### src/rtl/mlp_classifier.sv
// mlp_classifier
// Fixed-weight two-layer integer perceptron. Seven 4-bit unsigned features
// feed three ReLU hidden neurons and three linear output neurons. The index
// of the largest output neuron (lowest index wins ties) is registered once.
//
// Ports:
//   clk       in   1   rising-edge clock
//   rst_n     in   1   synchronous active-low reset
//   in_valid  in   1   inp carries a sample to classify this cycle
//   inp       in   28  packed features, x_i = inp[4i+3:4i], i = 0..6
//   out       out  2   registered class index, 0..2
//   out_valid out  1   out was updated on the last edge
module mlp_classifier #(
  parameter int NUM_A    = 7,
  parameter int WIDTH_A  = 4,
  parameter int OUTWIDTH = 2
) (
  input  logic                       clk,
  input  logic                       rst_n,
  input  logic                       in_valid,
  input  logic [NUM_A*WIDTH_A-1:0]   inp,
  output logic [OUTWIDTH-1:0]        out,
  output logic                       out_valid
);

  // Clamp a hidden-layer accumulator to the 8-bit unsigned range.
  // Negative values are the ReLU zero; values above 255 cannot occur with
  // these weights, but saturating keeps every accumulator bit meaningful.
  function automatic logic [7:0] relu8(input logic signed [10:0] v);
    logic [7:0] r;
    if (v[10]) begin
      r = 8'd0;
    end else if (|v[9:8]) begin
      r = 8'hFF;
    end else begin
      r = v[7:0];
    end
    return r;
  endfunction

  logic signed [10:0] x_s [7];
  logic signed [10:0] acc0_s, acc1_s, acc2_s;
  logic        [7:0]  h0_s, h1_s, h2_s;
  logic signed [11:0] hw0_s, hw1_s, hw2_s;
  logic signed [11:0] o0_s, o1_s, o2_s;
  logic        [OUTWIDTH-1:0] class_s;
  logic        [OUTWIDTH-1:0] out_r;
  logic                       out_valid_r;

  // Zero-extend each 4-bit feature into a signed accumulator-width operand.
  always_comb begin
    for (int i = 0; i < 7; i++) begin
      x_s[i] = {7'd0, inp[WIDTH_A*i +: WIDTH_A]};
    end
  end

  // Hidden layer: constant weights realised as shifts and adds.
  always_comb begin
    // W1[0] = ( 2, -1,  0,  3, -2,  1,  0), b = -4
    acc0_s = (x_s[0] <<< 1) - x_s[1] + ((x_s[3] <<< 1) + x_s[3])
           - (x_s[4] <<< 1) + x_s[5] - 11'sd4;
    // W1[1] = (-1,  2,  1,  0,  1, -3,  2), b = +2
    acc1_s = (x_s[1] <<< 1) - x_s[0] + x_s[2] + x_s[4]
           - ((x_s[5] <<< 1) + x_s[5]) + (x_s[6] <<< 1) + 11'sd2;
    // W1[2] = ( 0,  1, -2,  1,  3,  0, -1), b = -1
    acc2_s = x_s[1] - (x_s[2] <<< 1) + x_s[3]
           + ((x_s[4] <<< 1) + x_s[4]) - x_s[6] - 11'sd1;
    h0_s = relu8(acc0_s);
    h1_s = relu8(acc1_s);
    h2_s = relu8(acc2_s);
  end

  // Output layer: linear combination of hidden activations, no activation.
  always_comb begin
    hw0_s = {4'd0, h0_s};
    hw1_s = {4'd0, h1_s};
    hw2_s = {4'd0, h2_s};
    o0_s  = hw0_s - hw1_s + (hw2_s <<< 1);
    o1_s  = (hw1_s <<< 1) - hw0_s - hw2_s + 12'sd5;
    o2_s  = hw0_s + hw1_s - (hw2_s <<< 1) - 12'sd3;
  end

  // Argmax with ties going to the lower index; index 3 is never produced.
  always_comb begin
    if ((o0_s >= o1_s) && (o0_s >= o2_s)) begin
      class_s = 2'd0;
    end else if (o1_s >= o2_s) begin
      class_s = 2'd1;
    end else begin
      class_s = 2'd2;
    end
  end

  // Result register: capture the class on valid samples, hold otherwise.
  always_ff @(posedge clk) begin
    if (!rst_n) begin
      out_r       <= 2'd0;
      out_valid_r <= 1'b0;
    end else if (in_valid) begin
      out_r       <= class_s;
      out_valid_r <= 1'b1;
    end else begin
      out_r       <= out_r;
      out_valid_r <= 1'b0;
    end
  end

  assign out       = out_r;
  assign out_valid = out_valid_r;

endmodule

### config.mk
export PLATFORM = asap7
export DESIGN_NAME = mlp_classifier
export DESIGN_NICKNAME = d
export VERILOG_FILES = /design/src/rtl/mlp_classifier.sv
export SDC_FILE = /design/constraint.sdc
export NUM_CORES = 1
export LEC_CHECK = 0
export BUFFER_PORTS_ARGS = -buffer_cell BUFx2_ASAP7_75t_R
export CAP_MARGIN = 0
export CORE_MARGIN = 0.75
export CORE_UTILIZATION = 60
export CORNER = WC
export DETAILED_ROUTE_END_ITERATION = 10
export GPL_ROUTABILITY_DRIVEN = 0
export GPL_TIMING_DRIVEN = 0
export PLACE_DENSITY = 0.81
export SLEW_MARGIN = 5
export SYNTH_ARGS = -nofsm -noshare
export SYNTH_HDL_FRONTEND = slang
export SYNTH_SLANG_ARGS = --single-unit
### constraint.sdc
# times in ps, capacitances in fF
create_clock -name clk -period 2170 [get_ports clk]
set_clock_uncertainty 15 [all_clocks]
set_input_delay 108.5 -clock clk [delete_from_list [all_inputs] [get_ports clk]]
set_output_delay 108.5 -clock clk [all_outputs]
set_load 3 [all_outputs]
Word level (Yosys, flattened, before mapping)
Index checks and enable logic that the tools add are counted.
W data, S select, Z words.
- $add $sub $neg: 27
- $lt $le $gt $ge: 3
- multiplexer cells: 9
- reduce and logical (&&, ||, !) cells: 4
- operators by type and width (kind ; count):
    $mux W8 ; 6
    $add A5 B4 Y6 ; 3
    $add A6 B5 Y7 ; 2
    $add A11 B4 Y12 const B ; 1
    $ge A11 B12 Y1 ; 1
    $ge A12 B11 Y1 ; 1
    $sub A5 B4 Y6 ; 2
    $add A10 B3 Y11 const B ; 1
    $add A9 B10 Y11 ; 1
    $ge A11 B11 Y1 ; 1
    $sub A10 B3 Y11 const B ; 1
    $sub A10 B4 Y11 const B ; 1
    $sub A10 B9 Y11 ; 1
    $add A9 B5 Y10 ; 1
    $add A9 B6 Y10 ; 1
    $sub A9 B2 Y10 const B ; 1
    $sub A9 B8 Y10 ; 1
    $sub A9 B9 Y10 ; 1
    $add A8 B8 Y9 ; 1
    $sub A8 B5 Y9 ; 1
    $sub A8 B6 Y9 ; 1
    $sub A8 B7 Y9 ; 1
    $sub A8 B8 Y9 ; 1
    $add A6 B7 Y8 ; 1
    7 further kinds ; 10
- bits in registers: 3
- input port bits: 31
- output and inout port bits: 3
- logic and storage cells: 45

Longest topological paths before layout
Gate-level depths: netlist of the first run.
- depth after elaboration: 15
- mapped depth: 39
- mapped depth without buffers: 37

Worst setup path after synthesis of the first run
Ideal clock, no wire load.
- path type: input-to-reg
- from: in inp[20]
- to: reg out_r[0], in the netlist out[0]
- library setup time: 8.2 ps
- arrival time: 2038.5 ps
- data required time: 2146.8 ps
- setup slack: 108.2 ps
- stages: 36
- path buffers: 3
- path through: BUFx2 > AND3x1 > AO21x1 > XNOR2x2 > FAx1 > FAx1 > INVx1 > FAx1 > INVx1 > FAx1 > MAJx2 > AO21x1 > OR2x2 > BUFx3 > AND3x1 > NOR2x1 > FAx1 > AND3x1 > AO31x2 > FAx1 > INVx1 > FAx1 > INVx1 > FAx1 > INVx1 > AND3x1 > AO21x1 > NAND2x1 > OA211x2 > OA211x2 > AO221x1 > MAJx2 > OA211x2 > OR4x1 > AO32x1 > BUFx3
- longest elaborated chain between the ends: 13
- elaborated cells on any way between the ends: 26
- those cells by class: add/sub: 14; order compare: 3; mux: 6; reduce/logical: 3
- ends and longest elaborated chain (item ; RTL line ; source):
    from (decl) ; 21 ; input logic [NUM_A*WIDTH_A-1:0] inp,
    $add A5 B4 Y6 ; 64 ; - ((x_s[5] <<< 1) + x_s[5]) + (x_s[6] <<< 1) + 11'sd2;
    $sub A8 B7 Y9 ; 64 ;
    $add A9 B6 Y10 ; 64 ;
    $add A10 B3 Y11 ; 64 ;
    $reduce_or A2 Y1 ; 33 ; end else if (|v[9:8]) begin
    $mux W8 ; 33 ;
    $mux W8 ; 31 ; if (v[10]) begin
    $sub A9 B8 Y10 or $add A8 B8 Y9 (tied branches) ; 79, 80 ;
    $sub A10 B9 Y11 or $sub A9 B9 Y10 (tied branches) ; 79, 80 ;
    $add A11 B4 Y12 or $sub A10 B3 Y11 (tied branches) ; 79, 80 ;
    $ge A12 B11 Y1, or another cell as far along ; 87 ; end else if (o1_s >= o2_s) begin
    $mux W2 or $logic_and A1 B1 Y1 (tied branches) ; 87, 85 ;
    $mux W2 (*) ; 85 ; if ((o0_s >= o1_s) && (o0_s >= o2_s)) begin
    to (signal assigned) ; 100 ; out_r <= class_s;
    to (signal assigned) ; 103 ; out_r <= out_r;
    to (decl) ; 47 ; logic [OUTWIDTH-1:0] out_r;
Mark *: on every way between the ends. The rest lies on a longest branch, timed or not.
A chain may end at the register's enable or synchronous reset.

Worst setup path in the final report of the first run
Same ends and word-level chain as after synthesis.

==> metrics.json, run 1 <==
{
  "status": {
    "outcome": "completed"
  },
  "yosys": {
    "syn-cell-area_sq_um": 66.3,
    "post-synth-top-area-fraction_pct": 19.1,
    "synth_ff_type": "DFFHQNx1",
    "yosys_register_bits": 3,
    "netlist_top_cells_count": "INVx1 (110), FAx1 (62), XNOR2x2 (61)",
    "ys_warn_count": 1,
    "synth_top_cell_by_area": "FAx1",
    "ranking_of_synthesized_cells_by_area": "FAx1 (19%), XNOR2x2 (15%), INVx1 (7.3%)",
    "seq_area_frac_synth_pct": 1.32,
    "async_reset_ff_share_pct": 0,
    "syn_avg_cell_area_sq_um": 0.113,
    "syn_nets": 678,
    "synth_most_common_cell": "INVx1",
    "synth_cell_types": 43,
    "postSynthCellCount": 585
  },
  "setup_path": {
    "slowest_stage": "FAx1",
    "critical_path.max_stage_delay_ps": 98,
    "worst_setup_path_end_kind": "register",
    "crit_path_start_kind": "input port",
    "cp_data_required_time_ps": 2200,
    "worst_path_most_repeated_cell": "FAx1",
    "worst-path-max-fanout": 9,
    "worstPathArrival_ps": 2142,
    "path_class": "input port to register"
  },
  "drt": {
    "postRouteAntennaNets": 0,
    "drc_markers": 0,
    "routed-via-count": 4971,
    "viasPerCell": 7.03,
    "drt_pass1_iterations": 4,
    "routed_wirelength_mm": 1.23,
    "routed_wire_length_per_instance_um": 1.74,
    "drt_iter0_drc": 121
  },
  "clocking": {
    "clock_latency_ps": 51,
    "htree_num_levels": 1,
    "clock_tree_from_tritoncts": "built",
    "max-clock-path-buffers": 2,
    "worst_setup_hold_path_clk_slew_ps": 16,
    "cts_made_buffers": 3,
    "cts_sinks": 3,
    "post_cts.resized_instances": 0,
    "holdBufCountCts": 0,
    "cts_root_buffer": "BUFx2"
  },
  "global_route": {
    "globalRoute.totalOverflow": 0,
    "grt_first_pass_wirelength_mm": 2.08,
    "m2_usage_pct": 22.1,
    "largest_net_degree_at_the_start_of_global_routing": 10,
    "groute.layer.m4.usage_pct": 0.625,
    "grt_busiest_layer": "M3",
    "grt.m3_usage_pct": 25.7,
    "grt_pass1_vias": 4842,
    "globalRouteTotalUtil_pct": 10.4
  },
  "sta": {
    "worst-slew-pin-transition_ps": 234,
    "setup_viol_count_final": 0,
    "post-route-min-period_ps": 2112,
    "layout_worst_path_cycle_share_pct": 97.3,
    "finalHoldViolations": 0,
    "fin_tns_setup_ps": 0,
    "maxClockFrequency_ghz": 0.473,
    "slew_headroom_pct": 26.8,
    "setup_ws_ps": 57.9,
    "maxSlewViolCount": 0
  },
  "place": {
    "numPortBuffers": 33,
    "dp_hpwl_mm": 1.13,
    "pre_cts_slack_ps": -208,
    "dp.cells": 694
  },
  "final_layout": {
    "areaGrowthSynthToFinish_pct": 8.46,
    "fin_nets": 725,
    "n_antenna_cell": 0,
    "final_layout_size_suffix_gt1_share_pct": 42.6,
    "final-instance-count-excl-fill": 707
  },
  "flow_run": {
    "max_cap_violations": 0
  },
  "worst_hold_path": {
    "hold_class": "input port to register"
  },
  "floorplan": {
    "core_area_sq_um": 107,
    "top_level_ports": 34,
    "die_h_um": 12.0,
    "dieArea_sq_um": 144,
    "die-width_um": 12.0,
    "initial_core_util_pct": 61.7,
    "core.rowCount": 38
  }
}
-- cell type report --
| cell class | instances | area [sq um] |
|---|---|---|
| Buffer | 16 | 1.31 |
| Clock buffer | 4 | 0.292 |
| Fill cell | 558 | 35.6 |
| Inverter | 113 | 5.03 |
| Multi-Input combinational cell | 453 | 59.1 |
| Sequential cell | 3 | 0.875 |
| Tap cell | 76 | 2.22 |
| Timing Repair Buffer | 42 | 3.11 |
-- critical path, delay by kind of cell --
family	cells	cell delay, ps
XOR/XNOR	3	183
buffers and inverters	11	394
adder cells (fa/ha/maj)	11	732
AO/OA/AOI/OAI	9	417
AND/OR/NAND/NOR	7	299
-- registers in the layout (all words and copies together), names as in the netlist --
| name | cells |
|---|---|
| out_valid | 1 |
| out | 2 |
-- logic make-up after synthesis --
logic type	share of synthesized area [%]
buffers and inverters	9.56
AND/OR/NAND/NOR	21.0
AO/OA/AOI/OAI	24.1
XOR/XNOR	19.3
flip-flops	1.32
adder cells (fa/ha/maj)	24.6
-- final timing paths --
| path | start | endpoint | slack (ps) | depth (start not counted) |
|---|---|---|---|---|
| setup / recovery | inp[20] | out[0] | 58 | 41 |
| hold / removal | rst_n | out_valid | 81 | 2 |
| setup reg to reg | out[0] | out[0] | 1968 | 3 |
| hold reg to reg | out[1] | out[1] | 112 | 3 |
-- layer usage --
layer  vias to the layer above  wire, um
M3                         287       720
M6                           0         0
M7                           -         0
M4                          24        87
M5                           0        18
M2                        2742       407
M1                        1918         -
-- metrics by stage --
step / hold slack [ps] / util (%) / area [sq um]
after detailed placement: 112 / 66.0 / 70.9
after global placement: 110 / 66.0 / 70.9
after global routing: 79.6 / 66.9 / 71.9
final: 80.8 / 66.9 / 71.9
after CTS: 81.0 / 66.7 / 71.7
after floorplan: 106 / - / 66.3
-- cell usage in the layout (no fill, tap or decap), types with 4 or more instances in the layout --
| cell | instances |
|---|---|
| AND2x2 | 34 |
| AND3x1 | 27 |
| AND4x1 | 4 |
| AO21x1 | 29 |
| AO221x1 | 5 |
| AO22x1 | 4 |
| AO31x2 | 7 |
| AO32x1 | 11 |
| AOI211x1 | 4 |
| AOI21x1 | 7 |
| AOI22x1 | 5 |
| BUFx2 | 53 |
| BUFx3 | 8 |
| FAx1 | 62 |
| INVx1 | 110 |
| MAJx2 | 28 |
| NAND2x1 | 23 |
| NOR2x1 | 19 |
| OA211x2 | 19 |
| OA21x2 | 13 |
| OA22x2 | 5 |
| OAI21x1 | 13 |
| OR2x2 | 10 |
| OR3x1 | 26 |
| OR4x1 | 5 |
| XNOR2x2 | 61 |
| XOR2x2 | 19 |
-- timing repair --
| action | CTS | global route |
|---|---|---|
| pin swaps | 4 | 2 |
| setup buffers | 6 | 3 |
| endpoints found under the setup margin | 2 | 2 |
Power of run 1 is not shown: default switching activity piles up to over one toggle a cycle in this logic, so the estimate is an artifact.
==> run 2, diff against run 1 <==
--- a/config.mk
+++ b/config.mk
@@ -8,12 +8,11 @@
 export BUFFER_PORTS_ARGS = -buffer_cell BUFx2_ASAP7_75t_R
 export CAP_MARGIN = 0
 export CORE_MARGIN = 0.75
-export CORE_UTILIZATION = 60
+export CORE_UTILIZATION = 25
 export CORNER = WC
 export DETAILED_ROUTE_END_ITERATION = 10
 export GPL_ROUTABILITY_DRIVEN = 0
 export GPL_TIMING_DRIVEN = 0
-export PLACE_DENSITY = 0.81
 export SLEW_MARGIN = 5
 export SYNTH_ARGS = -nofsm -noshare
 export SYNTH_HDL_FRONTEND = slang
==> run 2 against run 1 <==
  * Register-to-register slack better by 4 ps
  * Highest routed layer unchanged
  * Worst hold slack worse by 11 ps
  * Die area up 120%
  * Final area up 1.8%
  * Core utilization down 39 points
  * Critical path depth down 3
  * Non-clock buffer count down 1
==> metrics.json, run 2 (synthesis results as in run 1) <==
{
  "floorplan": {
    "core_area": {"value": 263, "unit": "sq um", "change": "was 107 sq um"},
    "core.rowCount": {"value": 60, "change": "was 38"},
    "die-width": {"value": 17.8, "unit": "um", "change": "was 12.0 um"},
    "die_h": {"value": 17.8, "unit": "um", "change": "was 12.0 um"},
    "initial_core_util": {"value": 25.2, "unit": "%", "change": "was 61.7%"},
    "top_level_ports": {"value": 34, "change": "unchanged"},
    "dieArea": {"value": 316, "unit": "sq um", "change": "was 144 sq um"}
  },
  "setup_path": {
    "critical_path.max_stage_delay": {"value": 168, "unit": "ps", "change": "was 98 ps"},
    "cp-startpoint": {"value": "inp[20]", "change": "unchanged"},
    "timing.critical_path.buf_inv": {"value": 10, "change": "was 11"},
    "slowest_stage": {"value": "FAx1", "change": "unchanged"},
    "path_class": {"value": "input port to register", "change": "unchanged"},
    "worst_setup_path_end_kind": {"value": "register", "change": "unchanged"},
    "crit_end": {"value": "out[1]", "change": "was out[0]"},
    "worstReg2RegEnd": {"value": "out[1]", "change": "was out[0]"},
    "worst-path-max-fanout": {"value": 9, "change": "unchanged"},
    "worstReg2RegStart": {"value": "out[1]", "change": "was out[0]"},
    "worstPathArrival": {"value": 2108, "unit": "ps", "change": "was 2142 ps"},
    "cp_data_required_time": {"value": 2213, "unit": "ps", "change": "was 2200 ps"},
    "crit_path_start_kind": {"value": "input port", "change": "unchanged"},
    "critical_path_cell_count": {"value": 38, "change": "was 41"},
    "worst_path_most_repeated_cell": {"value": "FAx1", "change": "unchanged"},
    "crit_family": {"value": "adder cells", "change": "unchanged"},
    "reg2regPathDepth": {"value": 3, "change": "unchanged"},
    "ff2ff_setup_slack": {"value": 1972, "unit": "ps", "change": "was 1968 ps"}
  },
  "clocking": {
    "clock_tree_from_tritoncts": {"value": "built", "change": "unchanged"},
    "max-clock-path-buffers": {"value": 2, "change": "unchanged"},
    "cts_sinks": {"value": 3, "change": "unchanged"},
    "worst_setup_hold_path_clk_slew": {"value": 15, "unit": "ps", "change": "was 16 ps"},
    "holdBufCountCts": {"value": 0, "change": "unchanged"},
    "clock_latency": {"value": 62, "unit": "ps", "change": "was 51 ps"},
    "htree_num_levels": {"value": 1, "change": "unchanged"},
    "cts_root_buffer": {"value": "BUFx4", "change": "was BUFx2"},
    "post_cts.resized_instances": {"value": 0, "change": "unchanged"},
    "cts_made_buffers": {"value": 3, "change": "unchanged"}
  },
  "drt": {
    "routed_wirelength": {"value": 1.30, "unit": "mm", "change": "was 1.23 mm"},
    "viasPerCell": {"value": 6.64, "change": "was 7.03"},
    "m3RoutedLength": {"value": 661, "unit": "um", "change": "was 720 um"},
    "postRouteAntennaNets": {"value": 0, "change": "unchanged"},
    "routed_wire_length_per_instance": {"value": 1.73, "unit": "um", "change": "was 1.74 um"},
    "drt_iter0_drc": {"value": 174, "change": "was 121"},
    "routed-via-count": {"value": 4978, "change": "was 4971"},
    "drt_pass1_iterations": {"value": 4, "change": "unchanged"},
    "m2Wirelength": {"value": 542, "unit": "um", "change": "was 407 um"},
    "m4RoutedLength": {"value": 88, "unit": "um", "change": "was 87 um"},
    "drc_markers": {"value": 0, "change": "unchanged"}
  },
  "global_route": {
    "globalRoute.totalOverflow": {"value": 0, "change": "unchanged"},
    "globalRouteTotalUtil": {"value": 4.87, "unit": "%", "change": "was 10.4%"},
    "grt_first_pass_wirelength": {"value": 2.11, "unit": "mm", "change": "was 2.08 mm"},
    "grt_pass1_vias": {"value": 4553, "change": "was 4842"},
    "largest_net_degree_at_the_start_of_global_routing": {"value": 10, "change": "unchanged"}
  },
  "final_layout": {
    "n_antenna_cell": {"value": 0, "change": "unchanged"},
    "final_layout_size_suffix_gt1_share": {"value": 42.5, "unit": "%", "change": "was 42.6%"},
    "utilization": {"value": 27.8, "unit": "%", "change": "was 66.9%"},
    "fin_nets": {"value": 724, "change": "was 725"},
    "largest_register_ff_count": {"value": 2, "change": "unchanged"},
    "final_cell_mix": {"value": "INVx1 (110), FAx1 (62), XNOR2x2 (61)", "change": "unchanged"},
    "areaGrowthSynthToFinish": {"value": 10.4, "unit": "%", "change": "was 8.46%"},
    "num-fill-cells": {"value": 1206, "change": "was 558"},
    "commonest_non_fill_non_tap_cell_in_the_layout": {"value": "INVx1", "change": "unchanged"}
  },
  "place": {
    "numPortBuffers": {"value": 33, "change": "unchanged"},
    "dp_hpwl": {"value": 1.17, "unit": "mm", "change": "was 1.13 mm"}
  },
  "sta": {
    "worst-slew-pin-transition": {"value": 252, "unit": "ps", "change": "was 234 ps"},
    "slew_headroom": {"value": 21.1, "unit": "%", "change": "was 26.8%"},
    "post-route-min-period": {"value": 2065, "unit": "ps", "change": "was 2112 ps"},
    "setup_viol_count_final": {"value": 0, "change": "unchanged"},
    "layout_worst_path_cycle_share": {"value": 95.2, "unit": "%", "change": "was 97.3%"},
    "maxClockFrequency": {"value": 0.484, "unit": "GHz", "change": "was 0.473 GHz"},
    "finalHoldViolations": {"value": 0, "change": "unchanged"},
    "grt_setup_unrepaired": "false",
    "maxSlewViolCount": {"value": 0, "change": "unchanged"}
  },
  "flow_run": {
    "max_cap_violations": {"value": 0, "change": "unchanged"}
  },
  "worst_hold_path": {
    "hold_class": {"value": "input port to register", "change": "unchanged"}
  },
  "status": {
    "outcome": {"value": "completed", "change": "unchanged"}
  }
}
==> run 2: worst min path at each step <==
stage	slack (ps)	cells after the start	startpoint	to
final	70	2	rst_n	out_valid
after global routing	70	2	rst_n	out_valid
after CTS	70	2	rst_n	out_valid
after detailed placement	115	3	out[1]	out[1]
after global placement	114	3	out[1]	out[1]
after floorplan	106	1	rst_n	out_valid
==> run 2: what timing repair did <==
action,CTS,global route
setup buffers,5,3
endpoints found under the hold margin,0,0
setup endpoints to repair,2,2
pin swaps,3,2
==> run 2: cell type report <==
cell class / instances / area (sq um) / area share (%)
Tap cell: 120 / 3.50 / 4.78
Buffer: 16 / 1.31 / 1.79
Sequential cell: 3 / 0.875 / 1.19
Multi-Input combinational cell: 453 / 59.1 / 80.7
Inverter: 113 / 5.03 / 6.87
Clock buffer: 4 / 0.379 / 0.518
Timing Repair Buffer: 41 / 3.03 / 4.14
==> run 2: routing by layer <==
| metal | global-route usage (%) | vias up | share of wire (%) |
|---|---|---|---|
| M4 | 0.453 | 5 | 6.8 |
| M5 | 0.267 | 0 | 0.31 |
| M2 | 12.4 | 2847 | 42 |
| M3 | 10.3 | 211 | 51 |
| M6 | 0 | 0 | 0 |
| M7 | 0 | - | 0 |
| M1 | - | 1915 | - |
==> run 2: per-stage QoR <==
step / area [sq um] / instances / hold slack [ps] / setup TNS, ps / setup WS [ps]
2_1_floorplan: 66.3 / 585 / 106 / 0 / 108
3_3_place_gp: 72.2 / 738 / 114 / -309 / -155
3_5_place_dp: 72.2 / 738 / 115 / -316 / -159
4_1_cts: 73.0 / 747 / 69.6 / 0 / 39.0
5_1_grt: 73.2 / 750 / 70.1 / 0 / 5.40
6_report: 73.2 / 750 / 69.9 / 0 / 105
Power of run 2 is left out for the same reason.
==> run 3, diff against run 2 <==
--- a/config.mk
+++ b/config.mk
@@ -5,6 +5,7 @@
 export SDC_FILE = /design/constraint.sdc
 export NUM_CORES = 1
 export LEC_CHECK = 0
+export ABC_AREA = 1
 export BUFFER_PORTS_ARGS = -buffer_cell BUFx2_ASAP7_75t_R
 export CAP_MARGIN = 0
 export CORE_MARGIN = 0.75
==> run 3 against run 2 <==
  * Final cell count up 5.3%
  * First-iteration DRC count down 46%
  * Flip-flop and latch count unchanged
==> metrics.json, run 3 <==
{
  "status": {
    "outcome": {"value": "completed", "change": "unchanged"}
  },
  "place": {
    "dp_hpwl": {"value": 1.10, "unit": "mm", "change": "was 1.17 mm"},
    "placed_area": {"value": 73.8, "unit": "sq um", "change": "was 72.2 sq um"},
    "numPortBuffers": {"value": 32, "change": "was 33"}
  },
  "drt": {
    "routed_wirelength": {"value": 1.12, "unit": "mm", "change": "was 1.30 mm"},
    "postRouteAntennaNets": {"value": 0, "change": "unchanged"},
    "drt_pass1_iterations": {"value": 2, "change": "was 4"},
    "drc_markers": {"value": 0, "change": "unchanged"},
    "routed-via-count": {"value": 4551, "change": "was 4978"},
    "viasPerCell": {"value": 5.76, "change": "was 6.64"},
    "drt_iter0_drc": {"value": 94, "change": "was 174"},
    "routed_wire_length_per_instance": {"value": 1.41, "unit": "um", "change": "was 1.73 um"}
  },
  "flow_run": {
    "max_cap_violations": {"value": 0, "change": "unchanged"}
  },
  "clocking": {
    "cts_post_setup_buffers_inserted": {"value": 0, "change": "was 5"},
    "cts_root_buffer": {"value": "BUFx4", "change": "unchanged"},
    "cts_made_buffers": {"value": 3, "change": "unchanged"},
    "clock_latency": {"value": 63, "unit": "ps", "change": "was 62 ps"},
    "post_cts.resized_instances": {"value": 0, "change": "unchanged"},
    "clock_tree_from_tritoncts": {"value": "built", "change": "unchanged"},
    "worst_setup_hold_path_clk_slew": {"value": 15, "unit": "ps", "change": "about the same"},
    "htree_num_levels": {"value": 1, "change": "unchanged"},
    "max-clock-path-buffers": {"value": 2, "change": "unchanged"},
    "holdBufCountCts": {"value": 0, "change": "unchanged"},
    "cts_sinks": {"value": 3, "change": "unchanged"}
  },
  "setup_path": {
    "worst_setup_path_end_kind": {"value": "register", "change": "unchanged"},
    "worstPathArrival": {"value": 1817, "unit": "ps", "change": "was 2108 ps"},
    "slowest_stage": {"value": "FAx1", "change": "unchanged"},
    "crit_path_start_kind": {"value": "input port", "change": "unchanged"},
    "path_class": {"value": "input port to register", "change": "unchanged"},
    "worst-path-max-fanout": {"value": 4, "change": "was 9"},
    "cp_data_required_time": {"value": 2197, "unit": "ps", "change": "was 2213 ps"},
    "worst_path_most_repeated_cell": {"value": "FAx1", "change": "unchanged"},
    "critical_path.max_stage_delay": {"value": 155, "unit": "ps", "change": "was 168 ps"}
  },
  "floorplan": {
    "die-width": {"value": 18.0, "unit": "um", "change": "was 17.8 um"},
    "die_h": {"value": 18.0, "unit": "um", "change": "was 17.8 um"},
    "core_area": {"value": 267, "unit": "sq um", "change": "was 263 sq um"},
    "top_level_ports": {"value": 34, "change": "unchanged"},
    "dieArea": {"value": 324, "unit": "sq um", "change": "was 316 sq um"},
    "initial_core_util": {"value": 25.5, "unit": "%", "change": "was 25.2%"},
    "core.rowCount": {"value": 60, "change": "unchanged"}
  },
  "worst_hold_path": {
    "hold_class": {"value": "input port to register", "change": "unchanged"}
  },
  "sta": {
    "setup_viol_count_final": {"value": 0, "change": "unchanged"},
    "maxSlewViolCount": {"value": 0, "change": "unchanged"},
    "grt_setup_unrepaired": {"value": "false", "change": "unchanged"},
    "slew_headroom": {"value": 31.3, "unit": "%", "change": "was 21.1%"},
    "maxClockFrequency": {"value": 0.559, "unit": "GHz", "change": "was 0.484 GHz"},
    "fin_tns_setup": {"value": 0, "unit": "ps", "change": "unchanged"},
    "post-route-min-period": {"value": 1790, "unit": "ps", "change": "was 2065 ps"},
    "worst-slew-pin-transition": {"value": 220, "unit": "ps", "change": "was 252 ps"},
    "layout_worst_path_cycle_share": {"value": 82.5, "unit": "%", "change": "was 95.2%"},
    "finalHoldViolations": {"value": 0, "change": "unchanged"}
  },
  "final_layout": {
    "final_layout_size_suffix_gt1_share": {"value": 26.6, "unit": "%", "change": "was 42.5%"},
    "utilization": {"value": 27.8, "unit": "%", "change": "about the same"},
    "postLayoutCellArea": {"value": 74.2, "unit": "sq um", "change": "was 73.2 sq um"},
    "commonest_non_fill_non_tap_cell_in_the_layout": {"value": "INVx1", "change": "unchanged"},
    "largest_register_ff_count": {"value": 2, "change": "unchanged"},
    "final_cell_mix": {"value": "INVx1 (142), NAND2x1 (66), FAx1 (62)", "change": "was INVx1 (110), FAx1 (62), XNOR2x2 (61)"},
    "areaGrowthSynthToFinish": {"value": 9.13, "unit": "%", "change": "was 10.4%"},
    "fin_nets": {"value": 764, "change": "was 724"},
    "num-fill-cells": {"value": 1239, "change": "was 1206"},
    "n_antenna_cell": {"value": 0, "change": "unchanged"}
  },
  "yosys": {
    "syn_nets": {"value": 727, "change": "was 678"},
    "async_reset_ff_share": {"value": 0, "unit": "%", "change": "unchanged"},
    "synth_most_common_cell": {"value": "INVx1", "change": "unchanged"},
    "postSynthCellCount": {"value": 634, "change": "was 585"},
    "synth_ff_type": {"value": "DFFHQNx1", "change": "unchanged"},
    "seq_area_frac_synth": {"value": 1.29, "unit": "%", "change": "was 1.32%"},
    "netlist_top_cells_count": {"value": "INVx1 (142), NAND2x1 (66), FAx1 (62)", "change": "was INVx1 (110), FAx1 (62), XNOR2x2 (61)"},
    "post-synth-top-area-fraction": {"value": 18.6, "unit": "%", "change": "was 19.1%"},
    "synth_cell_types": {"value": 36, "change": "was 43"},
    "ranking_of_synthesized_cells_by_area": {"value": "FAx1 (19%), XOR2x2 (12%), AOI21x1 (9.9%)", "change": "was FAx1 (19%), XNOR2x2 (15%), INVx1 (7.3%)"},
    "yosys_register_bits": {"value": 3, "change": "unchanged"},
    "syn_avg_cell_area": {"value": 0.107, "unit": "sq um", "change": "was 0.113 sq um"},
    "ys_warn_count": {"value": 1, "change": "unchanged"},
    "syn-cell-area": {"value": 68.0, "unit": "sq um", "change": "was 66.3 sq um"},
    "synth_top_cell_by_area": {"value": "FAx1", "change": "unchanged"}
  },
  "global_route": {
    "globalRoute.totalOverflow": {"value": 0, "change": "unchanged"},
    "globalRouteTotalUtil": {"value": 4.50, "unit": "%", "change": "was 4.87%"},
    "grt_first_pass_wirelength": {"value": 1.99, "unit": "mm", "change": "was 2.11 mm"},
    "grt_pass1_vias": {"value": 4490, "change": "was 4553"},
    "largest_net_degree_at_the_start_of_global_routing": {"value": 10, "change": "unchanged"}
  }
}
==> run 3: cell count changes after synthesis, moves of 9 or more <==
cell,change
BUFx2,-9
OR3x1,-22
NOR2x1,+38
AND3x1,-20
AOI21x1,+51
OAI21x1,+36
OA211x2,-19
XNOR2x2,-44
INVx1,+32
AO21x1,-12
AO32x1,-11
NAND2x1,+43
XOR2x2,+34
MAJx2,-22
==> run 3: logic make-up (layout without fill, tap and decap cells) <==
family,count (synthesis),count (layout),synth area share (%)
buf+inv,156,192,10.6
fa+ha+maj,68,68,19.8
xor+xnor,71,71,16.8
compound gates,151,151,25.5
simple gates,185,185,26.1
flops,3,3,1.29
==> run 3: final timing paths <==
check / cells past startpoint / from / slack (ps) / end
max: 31 / inp[4] / 380 / out[1]
min reg2reg: 3 / out[1] / 82 / out[1]
max reg2reg: 3 / out[0] / 2005 / out[0]
min: 2 / rst_n / 64 / out_valid
==> run 3: layer usage <==
metal | wire length, um | up-vias | part of all wire [%] | track usage [%]
M5 | 4 | 0 | 0.36 | 0.301
M2 | 478 | 2514 | 43 | 11.3
M1 | - | 1893 | - | -
M6 | 0 | 0 | 0 | 0
M3 | 565 | 139 | 51 | 9.31
M4 | 68 | 5 | 6.1 | 0.752
M7 | 0 | - | 0 | 0
==> run 3: area by class of cell <==
cell class | instances | area, sq um | area share, %
buffer | 3 | 0.277 | 0.373
tap | 120 | 3.50 | 4.71
sequential | 3 | 0.875 | 1.18
timing repair buffer | 32 | 2.33 | 3.14
clock buffer | 4 | 0.379 | 0.511
multi-input combinational | 475 | 60.0 | 80.8
inverter | 153 | 6.91 | 9.31
==> run 3: per-stage QoR <==
stage / hold slack, ps / std cells / worst slack [ps]
6_report: 64.0 / 790 / 380
5_1_grt: 62.7 / 790 / 259
4_1_cts: 63.6 / 790 / 360
3_5_place_dp: 82.8 / 786 / 287
3_3_place_gp: 82.5 / 786 / 282
2_1_floorplan: 102 / 634 / 507
==> run 3: critical path, delay by kind of cell <==
family	cells	cell delay, ps
AND/OR/NAND/NOR	5	156
adder cells (fa/ha/maj)	12	1034
AO/OA/AOI/OAI	7	191
XOR/XNOR	2	154
buffers and inverters	5	168
Power of run 3 is left out for the same reason.
